--- config.mk ---
export PLATFORM = ihp-sg13g2
export DESIGN_NAME = master_counter_tx
export DESIGN_NICKNAME = d
export VERILOG_FILES = /design/src/rtl/spi_link_pkg.sv /design/src/rtl/spi_master_byte.sv /design/src/rtl/master_counter_tx.sv
export SDC_FILE = /design/constraint.sdc
export NUM_CORES = 1
export LEC_CHECK = 0
export ABC_AREA = 0
export BUFFER_PORTS_ARGS = -buffer_cell sg13g2_buf_4
export CORE_ASPECT_RATIO = 1.1
export CORE_MARGIN = 20
export CORE_UTILIZATION = 53
export DETAILED_ROUTE_END_ITERATION = 6
export PLACE_DENSITY = 0.86
export SYNTH_ARGS = -nofsm -noshare
export SYNTH_HDL_FRONTEND = slang
export SYNTH_SLANG_ARGS = --single-unit
--- constraint.sdc ---
create_clock -name clk -period 1.23 [get_ports clk]
set_input_delay 0 -clock clk [delete_from_list [all_inputs] [get_ports clk]]
set_output_delay 0 -clock clk [all_outputs]
set_load 0.03 [all_outputs]
--- src/rtl/spi_link_pkg.sv ---
// Shared types and helpers for the SPI up-counter link.
// Used by the master source and by the slave-side reassembly.
package spi_link_pkg;

    localparam int COUNT_W = 14;
    localparam int BYTE_W  = 8;

    typedef enum logic [2:0] {
        IDLE,
        SHIFT0,
        GAP,
        SHIFT1,
        HOLD,
        SPACE
    } link_state_t;

    typedef struct packed {
        logic [BYTE_W-1:0] hi;
        logic [BYTE_W-1:0] lo;
    } frame_bytes_t;

    function automatic frame_bytes_t split_count(
        input logic [COUNT_W-1:0] value
    );
        frame_bytes_t fb;
        fb.hi = {2'b00, value[COUNT_W-1:BYTE_W]};
        fb.lo = value[BYTE_W-1:0];
        return fb;
    endfunction

    function automatic logic [COUNT_W-1:0] join_count(
        input frame_bytes_t fb
    );
        return {fb.hi[COUNT_W-BYTE_W-1:0], fb.lo};
    endfunction

endpackage

--- src/rtl/spi_master_byte.sv ---
// One SPI mode-0 byte shifter: sclk/mosi generation and a done strobe.
// MISO_CAPTURE_EN builds a 16-bit miso shift register sampled on sclk rise.
module spi_master_byte
    import spi_link_pkg::*;
#(
    parameter int SCLK_DIV = 4
) (
    input  logic                clk,
    input  logic                reset,
    input  logic                load,
    input  logic [BYTE_W-1:0]   load_data,
    input  logic                start,
    input  logic                miso,
    output logic                sclk,
    output logic                mosi,
    output logic                done,
    output logic [2*BYTE_W-1:0] rx_shift
);

    localparam int HW = (SCLK_DIV > 1) ? $clog2(SCLK_DIV) : 1;
    localparam logic [HW-1:0] HALF_LAST = HW'(SCLK_DIV - 1);

    logic              busy;
    logic [HW-1:0]     half_cnt;
    logic [2:0]        bit_idx;
    logic [BYTE_W-1:0] shreg;
    logic              half_end;
    logic              rise;
    logic              fall;

    assign half_end = busy && (half_cnt == HALF_LAST);
    assign rise     = half_end && !sclk;
    assign fall     = half_end && sclk;
    assign done     = fall && (bit_idx == 3'd7);

    always_ff @(posedge clk) begin
        if (reset) begin
            busy     <= 1'b0;
            half_cnt <= '0;
            bit_idx  <= '0;
            sclk     <= 1'b0;
        end else if (start) begin
            busy     <= 1'b1;
            half_cnt <= '0;
            bit_idx  <= '0;
            sclk     <= 1'b0;
        end else if (busy) begin
            half_cnt <= half_end ? '0 : half_cnt + 1'b1;
            if (rise) begin
                sclk <= 1'b1;
            end
            if (fall) begin
                sclk    <= 1'b0;
                bit_idx <= bit_idx + 3'd1;
                if (bit_idx == 3'd7) begin
                    busy <= 1'b0;
                end
            end
        end
    end

    // A load on the last falling edge wins, so the next byte's MSB
    // is presented exactly at that fall.
    always_ff @(posedge clk) begin
        if (reset) begin
            shreg <= '0;
            mosi  <= 1'b0;
        end else if (load) begin
            shreg <= load_data;
            mosi  <= load_data[BYTE_W-1];
        end else if (fall && (bit_idx != 3'd7)) begin
            shreg <= {shreg[BYTE_W-2:0], 1'b0};
            mosi  <= shreg[BYTE_W-2];
        end
    end

`ifdef MISO_CAPTURE_EN
    always_ff @(posedge clk) begin
        if (reset) begin
            rx_shift <= '0;
        end else if (rise) begin
            rx_shift <= {rx_shift[2*BYTE_W-2:0], miso};
        end
    end
`else
    logic unused_miso;
    assign unused_miso = miso;
    assign rx_shift    = '0;
`endif

endmodule

--- src/rtl/master_counter_tx.sv ---
// Decimal up-counter that ships every new value as a two-byte SPI frame.
// MISO_CAPTURE_EN enables capture of the slave's reply into o_rx_data.
module master_counter_tx
    import spi_link_pkg::*;
#(
    parameter int TICK_DIV  = 10_000_000,
    parameter int SCLK_DIV  = 4,
    parameter int COUNT_MAX = 9999
) (
    input  logic               clk,
    input  logic               reset,
    input  logic               i_run,
    input  logic               i_clear,
    output logic               sclk,
    output logic               mosi,
    input  logic               miso,
    output logic               ss,
    output logic [COUNT_W-1:0] o_counter,
    output logic               o_busy,
    output logic [15:0]        o_rx_data
);

    localparam int DIV_W = (TICK_DIV > 1) ? $clog2(TICK_DIV) : 1;
    localparam int TW    = $clog2(2 * SCLK_DIV);

    localparam logic [DIV_W-1:0]   DIV_LAST   = DIV_W'(TICK_DIV - 1);
    localparam logic [COUNT_W-1:0] COUNT_LAST = COUNT_W'(COUNT_MAX);
    localparam logic [TW-1:0]      HALF_LAST  = TW'(SCLK_DIV - 1);
    localparam logic [TW-1:0]      SPACE_LAST = TW'(2 * SCLK_DIV - 1);

    logic [DIV_W-1:0]   div_q;
    logic [COUNT_W-1:0] count_q;
    logic [COUNT_W-1:0] snap;
    logic               pending;
    logic               tick;

    link_state_t        state_q;
    link_state_t        state_d;
    logic [TW-1:0]      timer_q;
    logic [TW-1:0]      timer_d;
    logic               ss_q;
    logic               ss_fall;
    logic               ss_rise;
    logic               frame_done;

    logic               byte_load;
    logic               byte_start;
    logic [BYTE_W-1:0]  byte_data;
    logic               byte_done;
    logic               mosi_bit;
    logic [15:0]        rx_shift;

    frame_bytes_t       live;
    frame_bytes_t       frame;

    assign tick  = i_run && (div_q == DIV_LAST);
    assign live  = split_count(count_q);
    assign frame = split_count(snap);

    always_ff @(posedge clk) begin
        if (reset) begin
            div_q   <= '0;
            count_q <= '0;
        end else if (i_clear) begin
            div_q   <= '0;
            count_q <= '0;
        end else if (i_run) begin
            div_q <= tick ? '0 : div_q + 1'b1;
            if (tick) begin
                count_q <= (count_q == COUNT_LAST) ? '0 : count_q + 1'b1;
            end
        end
    end

    always_ff @(posedge clk) begin
        if (reset) begin
            state_q    <= IDLE;
            timer_q    <= '0;
            ss_q       <= 1'b1;
            snap       <= '0;
            pending    <= 1'b0;
            frame_done <= 1'b0;
        end else begin
            state_q    <= state_d;
            timer_q    <= timer_d;
            frame_done <= ss_rise;
            if (ss_fall) begin
                ss_q <= 1'b0;
                snap <= count_q;
            end else if (ss_rise) begin
                ss_q <= 1'b1;
            end
            // A request arriving on the start edge must survive it.
            if (i_clear || tick) begin
                pending <= 1'b1;
            end else if (ss_fall) begin
                pending <= 1'b0;
            end
        end
    end

    always_comb begin
        state_d    = state_q;
        timer_d    = '0;
        ss_fall    = 1'b0;
        ss_rise    = 1'b0;
        byte_load  = 1'b0;
        byte_start = 1'b0;
        byte_data  = frame.lo;
        unique case (state_q)
            IDLE: begin
                if (pending) begin
                    ss_fall    = 1'b1;
                    byte_load  = 1'b1;
                    byte_start = 1'b1;
                    byte_data  = live.hi;
                    state_d    = SHIFT0;
                end
            end
            SHIFT0: begin
                if (byte_done) begin
                    byte_load = 1'b1;
                    state_d   = GAP;
                end
            end
            GAP: begin
                if (timer_q == HALF_LAST) begin
                    byte_start = 1'b1;
                    state_d    = SHIFT1;
                end else begin
                    timer_d = timer_q + 1'b1;
                end
            end
            SHIFT1: begin
                if (byte_done) begin
                    state_d = HOLD;
                end
            end
            HOLD: begin
                if (timer_q == HALF_LAST) begin
                    ss_rise = 1'b1;
                    state_d = SPACE;
                end else begin
                    timer_d = timer_q + 1'b1;
                end
            end
            SPACE: begin
                if (timer_q == SPACE_LAST) begin
                    state_d = IDLE;
                end else begin
                    timer_d = timer_q + 1'b1;
                end
            end
            default: state_d = IDLE;
        endcase
    end

    spi_master_byte #(
        .SCLK_DIV (SCLK_DIV)
    ) u_byte (
        .clk       (clk),
        .reset     (reset),
        .load      (byte_load),
        .load_data (byte_data),
        .start     (byte_start),
        .miso      (miso),
        .sclk      (sclk),
        .mosi      (mosi_bit),
        .done      (byte_done),
        .rx_shift  (rx_shift)
    );

    assign ss        = ss_q;
    assign mosi      = ss_q ? 1'b0 : mosi_bit;
    assign o_counter = count_q;
    assign o_busy    = (state_q != IDLE);

`ifdef MISO_CAPTURE_EN
    always_ff @(posedge clk) begin
        if (reset) begin
            o_rx_data <= '0;
        end else if (frame_done) begin
            o_rx_data <= rx_shift;
        end
    end
`else
    logic unused_rx;
    assign unused_rx = ^{rx_shift, frame_done};
    assign o_rx_data = '0;
`endif

endmodule
==> results of run 1 <==
## synth_stat cells, types with 7 or more instances
master | n | area share (%)
xnor2_1 | 11 | 2.4
buf_1 | 31 | 3.4
or4_1 | 7 | 1.5
nand3_1 | 19 | 2.6
xor2_1 | 22 | 4.8
and2_1 | 7 | 0.95
o21ai_1 | 24 | 3.3
inv_1 | 17 | 1.4
nand2b_1 | 7 | 0.95
nand2_1 | 46 | 5.0
nand4_1 | 19 | 3.1
nor2_1 | 51 | 5.5
dfrbpq_1 | 69 | 51
or3_1 | 7 | 1.3
a21oi_1 | 31 | 4.2
## cells by family (layout without fill, tap and decap cells)
kind of cell,after synthesis,in the layout
AO/OA/AOI/OAI,60,60
XOR/XNOR,33,33
buffers and inverters,50,153
flip-flops,69,69
multiplexers,5,5
other,2,85
AND/OR/NAND/NOR,194,194
## layout by cell type (no fill, tap or decap), types with 2 or more instances in the layout
cell type and n:
inv_1 28, a21oi_2 6, and2_1 7, dfrbpq_1 61, xnor2_1 11, buf_2 11, and4_1 2, dfrbpq_2 8
tiehi 69, buf_4 28, buf_1 65, dlygate4sd3_1 3, a221oi_1 4, tielo 16, or3_1 7, nor2_2 9
xor2_1 22, nand3b_1 2, nor3_2 2, or4_1 7, a21oi_1 25, nand4_1 19, nand3_1 19, nor2b_1 2
or2_1 6, mux2_1 5, nor4_1 3, and3_1 6, o21ai_1 24, nand2b_1 7, nor3_1 3, nand2_1 45
nor2_1 42, nor4_2 5, buf_8 18
## tightest hold or removal path: cells and delay by family
family,cells,cell delay [ns]
buffers and inverters,2,0.46
AOI/OAI and AO/OA,1,0.04
## final timing paths
kind,from,to,slack [ns],cells after the start
hold / removal,reset,pending$_SDFFE_PP0P_,0.20,3
hold reg to reg,timer_q[0]$_SDFF_PP0_,timer_q[0]$_SDFF_PP0_,0.30,1
setup reg to reg,div_q[6]$_SDFFE_PP0P_,o_counter[11]$_SDFFE_PP0P_,-0.07,9
setup / recovery,div_q[6]$_SDFFE_PP0P_,o_counter[11]$_SDFFE_PP0P_,-0.07,9
## per-stage QoR
step	setup TNS [ns]	util, %	power [W]
final	-0.6058	71.40	0.004958
after global routing	-2.180	71.40	0.005105
after CTS	-0.04233	69.88	0.004981
after detailed placement	-0.2629	64.74	0.003296
after global placement	0	64.74	0.003290
after floorplan	-0.2057	-	0.003261
## final cells by class
class | count | area (µm²)
multi-input cells | 292 | 3012
clock inverters | 11 | 59.88
fillers | 511 | 3456
clock buffers | 21 | 420.9
tie cells | 85 | 616.9
flip-flops and latches | 69 | 3395
inverters | 17 | 92.53
repair buffers | 104 | 1031
## what timing repair did
action,CTS,global route
endpoints found under the setup margin,19,29
setup buffers,6,9
endpoints found under the hold margin,16,0
resized for setup,6,29
gates cloned,0,0
pin swaps,6,29
hold buffers,3,0
## layer usage
layer / part of all wire (%) / vias up / wire length, µm
Metal1: - / 1730 / -
Metal2: 57 / 1444 / 6966
Metal3: 38 / 113 / 4594
Metal4: 5.6 / 4 / 681
Metal5: 0.057 / - / 7
## where the power goes
part	switching (W)	internal, W
Combinational	0.000141	0.0000576
Clock	0.000633	0.00104
Sequential	0.0000133	0.00307
## state kept, by name, indices dropped and copies added (netlist names)
register	flops
snap	8
state_q	3
pending	1
u_byte.mosi	1
ss	1
u_byte.bit_idx	3
u_byte.shreg	7
o_counter	14
u_byte.sclk	1
u_byte.busy	1
timer_q	3
u_byte.half_cnt	2
div_q	24
==> impl_results.md, run 1 <==
* Slowest-stage cell, CP: dfrbpq_1
* Vias in the first global route at about 3100
* Worst setup margin at -0.07371 ns
* DRC at 0
* Largest net degree at the start of global routing at 17
* FF+latch count, synth at 69
* Distinct cell type count after synthesis at 31
* Top delay family on crit path: buffers and inverters
* RSZ-0062 raised after global routing: yes
* Iter 0 DRT Violations at roughly 230
* GR Metal3 Demand/Resource at approximately a tenth
* Dpl ws at -0.08666 ns
* Pre-antenna DRT Iters at 4
* Status: finished, violations left
* P&R area growth vs syn at 29.04%
* Fin area at 8627 µm²
* Pwr dens at 574.7 nW/µm²
* DP Cell Count at about 550
* Routed vias/inst at 5.494
* Clk_skew at 0.006374 ns
* Worst path most repeated cell: buf_1
* WS Path Type: flop to flop
* GR Util Metal2 at between 20% and 30%
* Dominant synthesized flop cell: dfrbpq_1
* Post-Syn Area per Cell at about 16 µm²
* Core ar. at 12080 µm²
* Worst IR drop on VDD at between 0.009 and 0.01 V
* Largest stage delay on the critical path at 0.18 ns
* Arrival @ worst endpoint at 1.51 ns
* CP Max Fanout at 8
* CTS Root Cell: buf_4
* Maxcap violations at 0
* N_taps at 0
* Die height at 157.8 µm
* CTS max path bufs at 2
* Total CTS buffers at 17
* Simple-gate share of the synthesized area at a little over a quarter
* Leak Pwr at ~270 nW
* Clock slew seen by the registers of the worst setup and hold paths at ~0.030 ns
* Largest family of logic cells by synthesized area: simple AND/OR/NAND/NOR gates
* Die area at approximately 23000 µm²
* Antenna violations before repair at 0
* Post-synthesis xor/xnor area fraction at 7.164%
* Mux cell area share after synthesis at between 1 and 1.5%
* Sequential area share after synthesis at approximately half
* Via count at 3291
* # nets final at between 500 and 600
* Finished Layout Cells at 599
* Compound-cell area share of the yosys netlist at 8.493%
* DRT Wirelength at ~12 mm
* Global route overflow at 0
* Clock net sink count at 69
* CTS tree: done
* Row cnt at 30
* # diodes at 0
* Ys Warns at 1
* Clk Latency, worst-skew pair at 0.33 ns
* HPWL after detailed placement at between 9 and 10 mm
* Period minus WS final at ~1.3 ns
* Top Ports at 39
* Final Hold Vio Count at 0
* Max Freq at between 0.7 and 0.8 GHz
* Total track usage at approximately 7.3%
* Most used routing layer: Metal2
* Wire per inst at between 20 and 25 µm
* Slew Limit Fails at 0
* First-pass GRT wire length at 19.36 mm
* Grt Metal4 use at 0%
* Initial core utilization at 55.33%
* Slew HR at 88.84%
* Final GP Congestion at 0.4904
* Hold WS at between 0.15 and 0.2 ns
* Area of placed instances at approximately 8000 µm²
* Final worst-path cycle share at 106.0%
* # H-tree levels at 4
* CP startpoint kind: flop
* Worst setup EP type: flop
* Worst path bufs/invs at 4
* Failing checks: fanout limit, setup timing
* Critical Path RT at 1.43 ns
* Die width at ~150 µm
* Hold WC Path Type: primary input to flop
* Fraction of layout cells with a size suffix above 1 at between 10 and 15%
* Routed Antenna Nets at 0
* Mapped Area at about 6700 µm²
* Max-fanout violation count at 1
* Worst path cell trace: nand4_1, buf_1, nor4_2, buf_1, nand3_1, buf_4, buf_8, o21ai_1, a21oi_1
* Cells after synthesis at 413
* Setup violations, final at 18
* Worst slew pin tran at 0.2797 ns
* Count of port buffers added during placement at 21
Note: power is estimated with default switching activity, not from simulation.
==> inputs of run 2 (changes only) <==
Settings changed: CORE_UTILIZATION 53 to 55, PLACE_DENSITY 0.86 to 0.85, SETUP_SLACK_MARGIN set to 0.3.
Clock period 1.23 ns to 1.2 ns, I/O delays scaled along.
==> run 2 against run 1 <==
  * Critical path type unchanged
  * Clock power is 4% higher
  * Clock skew fell by 0.00087 ns
  * Largest power group unchanged
  * Critical path depth down 1
  * Die area shrank 2.7%
  * The flow still finishes with violations (fanout limit, setup timing)
  * Routed wire length up 22%
  * Fmax shrank 1.6%
  * Critical endpoint is now o_counter[3]$_SDFFE_PP0P_
  * Clock-buffer cell count is the same
  * Final cell count grew 7.3%
  * Sequential share of layout area down 2.5 points
==> impl_results.md, run 2 (same netlist as run 1, synthesis figures left out) <==
* Status: finished, violations left
* Failing checks: fanout limit, setup timing
* Count of port buffers added during placement at 21
* Most frequent cells in the layout: 88 x buf_1, 69 x tiehi, 51 x dfrbpq_1
* Clock net sink count at a little under 70
* Hold WC Path Type: primary input to flop
* CP Max Fanout at 8
* Fin Setup TNS at -1.391 ns
* Setup violations, final at 29
* Pre-antenna DRT Iters at 4
* Critical Path RT at 1.40 ns
* Antenna violations before repair at 0
* Final worst-path cycle share at 110.4%
* Finished Layout Cells at approximately 640
* Largest net degree at the start of global routing at 17
* Fillers at between 400 and 500
* N_taps at 0
* Area of placed instances at just under 8000 µm²
* Die area at roughly 23000 µm²
* Die height at ~160 µm
* Max reg flops at 24
* # H-tree levels at 4
* Worst setup margin at -0.1246 ns
* Core ar. at 11470 µm²
* # nets final at ~640
* Wire per inst at roughly 23 µm
* Slew HR at between 80% and 90%
* Net Switching at 0.0008511 W
* CTS tree: done
* Net Sw Frac at 16.51%
* Initial core utilization at a little under 60%
* Final Hold Vio Count at 0
* Leak Pwr at around 210 nW
* Final GP Congestion at slightly above 0.5
* CTS max path bufs at 2
* Worst slew pin tran at about 0.3 ns
* # diodes at 0
* Routed vias/inst at roughly 5.7
* Worst setup EP type: flop
* CTS Root Cell: buf_4
* Worst path cell trace: nand4_1, buf_1, nor4_2, buf_2, nand3_1, buf_4, o21ai_1, a21oi_1
* Total track usage at ~8.4%
* Total CTS buffers at 17
* Global route overflow at 0
* Routed Antenna Nets at 0
* Maxcap violations at 0
* Fraction of layout cells with a size suffix above 1 at 23.95%
* Clock slew seen by the registers of the worst setup and hold paths at 0.04 ns
* DP Cell Count at roughly 550
* Slowest-stage cell, CP: dfrbpq_2
* Pwr dens at 556.4 nW/µm²
* Arrival @ worst endpoint at between 1.5 and 2 ns
* Slew Limit Fails at 0
* P_int at between 0.004 and 0.005 W
* Max-fanout violation count at 1
* Max Freq at around 0.75 GHz
* DR WL Metal3 at a little over 5 mm
* Commonest non-fill, non-tap cell in the layout: buf_1
* DRC at 0
* Register share of total power at roughly three fifths
* Comb power frac at under 10%
* R2R setup slack at -0.12 ns
* Clk_skew at between 0.005 and 0.006 ns
* First-pass GRT wire length at roughly 21 mm
* Metal2 Wirelength at roughly 8.6 mm
* P&R area growth vs syn at 38.59%
* CP startpoint kind: flop
* Clk Latency, worst-skew pair at about 0.33 ns
* Biggest register: div_q
* Via count at about 3700
* Metal4 WL at between 1 and 1.5 mm
* Clock network power share at 33.8%
* Iter 0 DRT Violations at between 200 and 300
* WS Path Type: flop to flop
* Largest stage delay on the critical path at roughly 0.19 ns
* Top Ports at 39
* Worst IR drop on VDD at 0.009399 V
* HPWL after detailed placement at around 9.4 mm
* DRT Wirelength at roughly 15 mm
* Period minus WS final at between 1 and 1.5 ns
* Vias in the first global route at between 3000 and 4000
* Die width at 145.1 µm
* Fin area at between 9000 and 10000 µm²
* Row cnt at 29
* RSZ-0062 raised after global routing: yes
[run 2: cell types whose count changed in the layout (fill, tap and decap cells not counted), sizes merged]
cell  change
buf      +44
[run 2: stage by stage]
stage                     worst slack, ns  power (W)  utilization, %  hold WS [ns]
final                             -0.1246   0.005156           80.78        0.1875
after global routing              -0.1930   0.005305           80.78        0.1718
after CTS                        -0.05381   0.005137           77.46        0.1659
after detailed placement         -0.08647   0.003387           69.17        0.1466
after global placement           -0.01149   0.003382           69.17        0.1451
after floorplan                  -0.07597   0.003349               -        0.1239
[run 2: power by group through the flow]
| stage | clock, W | combinational, W | sequential [W] |
|---|---|---|---|
| finish | 0.00174 | 0.000252 | 0.00316 |
| detailed placement | 0 | 0.000194 | 0.00319 |
| global placement | 0 | 0.000191 | 0.00319 |
| CTS | 0.00176 | 0.000214 | 0.00316 |
| floorplan | 0 | 0.000156 | 0.00319 |
| global route | 0.00187 | 0.000275 | 0.00316 |
[run 2: worst paths after layout]
path / startpoint / end / cells after the start
setup / recovery: div_q[5]$_SDFFE_PP0P_ / o_counter[3]$_SDFFE_PP0P_ / 8
hold / removal: reset / pending$_SDFFE_PP0P_ / 3
setup reg to reg: div_q[5]$_SDFFE_PP0P_ / o_counter[3]$_SDFFE_PP0P_ / 8
hold reg to reg: u_byte.mosi$_SDFFE_PP0P_ / u_byte.mosi$_SDFFE_PP0P_ / 2
[run 2: critical path: cells and delay by family, from the launching register on]
| family | cells | cell delay [ns] |
|---|---|---|
| flip-flops | 1 | 0.19 |
| AO/OA/AOI/OAI | 2 | 0.25 |
| buffers and inverters | 3 | 0.36 |
| AND/OR/NAND/NOR | 3 | 0.40 |
[run 2: repair_timing]
| item | 4_1_cts | 5_1_grt |
|---|---|---|
| setup buffers | 31 | 24 |
| gates resized for setup | 45 | 48 |
| hold endpoints to repair | 14 | 0 |
| hold buffers | 3 | 0 |
| setup endpoints to repair | 58 | 66 |
| pin swaps | 44 | 32 |
[run 2: routing by layer]
layer / part of all wire, % / track usage (%)
Metal2: 58 / 24.69
Metal3: 35 / 10.27
Metal4: 7.3 / 0.6250
Metal5: 0.18 / 0
[run 2: cell type report]
type                    count  area, µm²  area share, %
inverters                  17      94.35          1.018
repair buffers            148       1510          16.29
tie cells                  85      616.9          6.658
clock inverters            11      59.88         0.6462
multi-input cells         292       3152          34.01
clock buffers              21      420.9          4.543
flip-flops and latches     69       3413          36.83
==> inputs of run 3 (changes only) <==
Settings changed: SKIP_CTS_REPAIR_TIMING set to 1.
==> run 3 against run 2 <==
  * The flow still finishes with violations (fanout limit, setup timing)
  * Utilization shrank 2.2 points
  * Register-to-register slack lost 0.03 ns
  * Final cell count shrank 3.9%
  * Sequential cell count is the same
  * Via count shrank 3.8%
  * First-iteration DRC count grew 0.69%
  * Clock skew shrank 0.0013 ns
  * Clock power is essentially flat
  * Final area shrank 2.7%
  * Total power shrank 0.15%
  * Sequential power is essentially flat
==> impl_results.md, run 3 (same netlist as run 1, synthesis figures left out) <==
* Final worst-path cycle share at 112.9%
* Worst path cell trace: or4_1, nor4_2, nand4_1, buf_4, o21ai_1, buf_2, a21oi_1
* WS Path Type: flop to flop
* Period minus WS final at approximately 1.4 ns
* Vias in the first global route at ~3200
* P&R area growth vs syn at 34.82%
* Worst setup margin at -0.1548 ns
* Slowest-stage cell, CP: or4_1
* Setup violations, final at 28
* Die height at 155.6 µm
* P_int at approximately 0.0043 W
* Critical Path RT at 1.41 ns
* Register area at about 3400 µm²
* # diodes at 0
* Slew HR at around 88%
* Via count at 3528
* Pwr dens at 571.1 nW/µm²
* CTS tree: done
* Clock slew seen by the registers of the worst setup and hold paths at 0.03 ns
* Iter 0 DRT Violations at slightly below 300
* Maxcap violations at 0
* DRT Wirelength at 14.02 mm
* CP Max Fanout at 8
* Clock network power share at between 30% and 40%
* Die width at about 150 µm
* Commonest non-fill, non-tap cell in the layout: buf_1
* CTS max path bufs at 2
* Hold WC Path Type: primary input to flop
* Pre-antenna DRT Iters at 5
* Footprint of the multi-input gates at between 3000 and 4000 µm²
* Routed vias/inst at about 5.7
* Max Freq at between 0.7 and 0.8 GHz
* Arrival @ worst endpoint at 1.57 ns
* Worst IR drop on VDD at approximately 0.0048 V
* Row cnt at 29
* CP startpoint kind: flop
* Slew Limit Fails at 0
* RSZ-0062 raised after global routing: yes
* Clk Latency, worst-skew pair at 0.33 ns
* Worst setup EP type: flop
* Biggest register: div_q
* Final GP Congestion at 0.5163
* N_taps at 0
* Die area at 22590 µm²
* Status: finished, violations left
* Net Sw Frac at 16.41%
* CTS Root Cell: buf_4
* GR Util Metal2 at between 20% and 30%
* Wire per inst at approximately 23 µm
* Worst slew pin tran at between 0.3 and 0.4 ns
* HPWL after detailed placement at ~9.4 mm
* Initial core utilization at about three fifths
* Max reg flops at 24
* Global route overflow at 0
* Net Switching at ~0.00084 W
* Core ar. at approximately 11000 µm²
* Total CTS buffers at 17
* Fillers at around 450
* Hold WS at 0.06593 ns
* Clock net sink count at between 60 and 70
* Failing checks: fanout limit, setup timing
* Leak Pwr at 217.1 nW
* Top Ports at 39
* Most frequent cells in the layout: 74 x buf_1, 69 x tiehi, 52 x dfrbpq_1
* Total track usage at around 7.7%
* Largest stage delay on the critical path at 0.27 ns
* Comb power frac at ~4.8%
* Antenna violations before repair at 0
* Final Hold Vio Count at 0
* Largest net degree at the start of global routing at 17
* Most used routing layer: Metal2
* Routed Antenna Nets at 0
* Grt Metal4 use at less than 1%
* Register share of total power at slightly above 60%
* # H-tree levels at 4
* Count of port buffers added during placement at 21
* Fin Setup TNS at -3.251 ns
* # nets final at between 600 and 700
* First-pass GRT wire length at ~20 mm
* Max-fanout violation count at 1
* Fraction of layout cells with a size suffix above 1 at between 20% and 30%
* Clk_skew at 0.004168 ns
* DRC at 0
* GR Metal3 Demand/Resource at 10.13%
## run 3: cell types whose count changed in the layout (fill, tap and decap cells not counted), sizes merged
cell         previous run  this run
buf                   166       140
dlygate4sd3             3         4
## run 3: worst max-delay path, delay by kind of cell, from the launching register on
family                 cells  cell delay (ns)
and+or+nand+nor            3             0.59
buffers and inverters      2             0.29
AOI/OAI and AO/OA          2             0.18
DFF                        1             0.18
## run 3: power groups by stage
| stage | combinational, W | sequential, W | clock [W] |
|---|---|---|---|
| finish | 0.000246 | 0.00316 | 0.00174 |
| global route | 0.000270 | 0.00316 | 0.00186 |
| CTS | 0.000196 | 0.00316 | 0.00176 |
| detailed placement | 0.000194 | 0.00319 | 0 |
| global placement | 0.000191 | 0.00319 | 0 |
| floorplan | 0.000156 | 0.00319 | 0 |
## run 3: final cells by class
type,instances,share of cell area [%]
Clock buffer,21,4.670
Multi-Input combinational cell,292,34.64
Tie cell,85,6.844
Inverter,17,1.047
Timing Repair Buffer,123,14.29
Clock inverter,11,0.6643
Sequential cell,69,37.84
## run 3: final timing paths
kind,slack [ns],depth (start not counted),startpoint,end
setup / recovery,-0.15,7,div_q[16]$_SDFFE_PP0P_,o_counter[13]$_SDFFE_PP0P_
hold / removal,0.07,5,i_run,div_q[9]$_SDFFE_PP0P_
setup reg to reg,-0.15,7,div_q[16]$_SDFFE_PP0P_,o_counter[13]$_SDFFE_PP0P_
hold reg to reg,0.30,2,u_byte.mosi$_SDFFE_PP0P_,u_byte.mosi$_SDFFE_PP0P_
## run 3: metal layers
layer,vias up,wire length (µm)
Metal3,143,4999
Metal4,10,753
Metal2,1608,8234
Metal1,1767,-
Metal5,-,36
## run 3: metrics by stage
step	utilization [%]	cells	setup WS, ns	total power [W]	cell area [µm²]
after global placement	69.17	553	-0.01149	0.003382	7934
final	78.58	618	-0.1548	0.005148	9014
after floorplan	-	496	-0.07597	0.003349	7352
after global routing	78.58	618	-0.2304	0.005292	9014
after detailed placement	69.17	553	-0.08647	0.003387	7934
after CTS	73.36	585	-0.1263	0.005118	8415
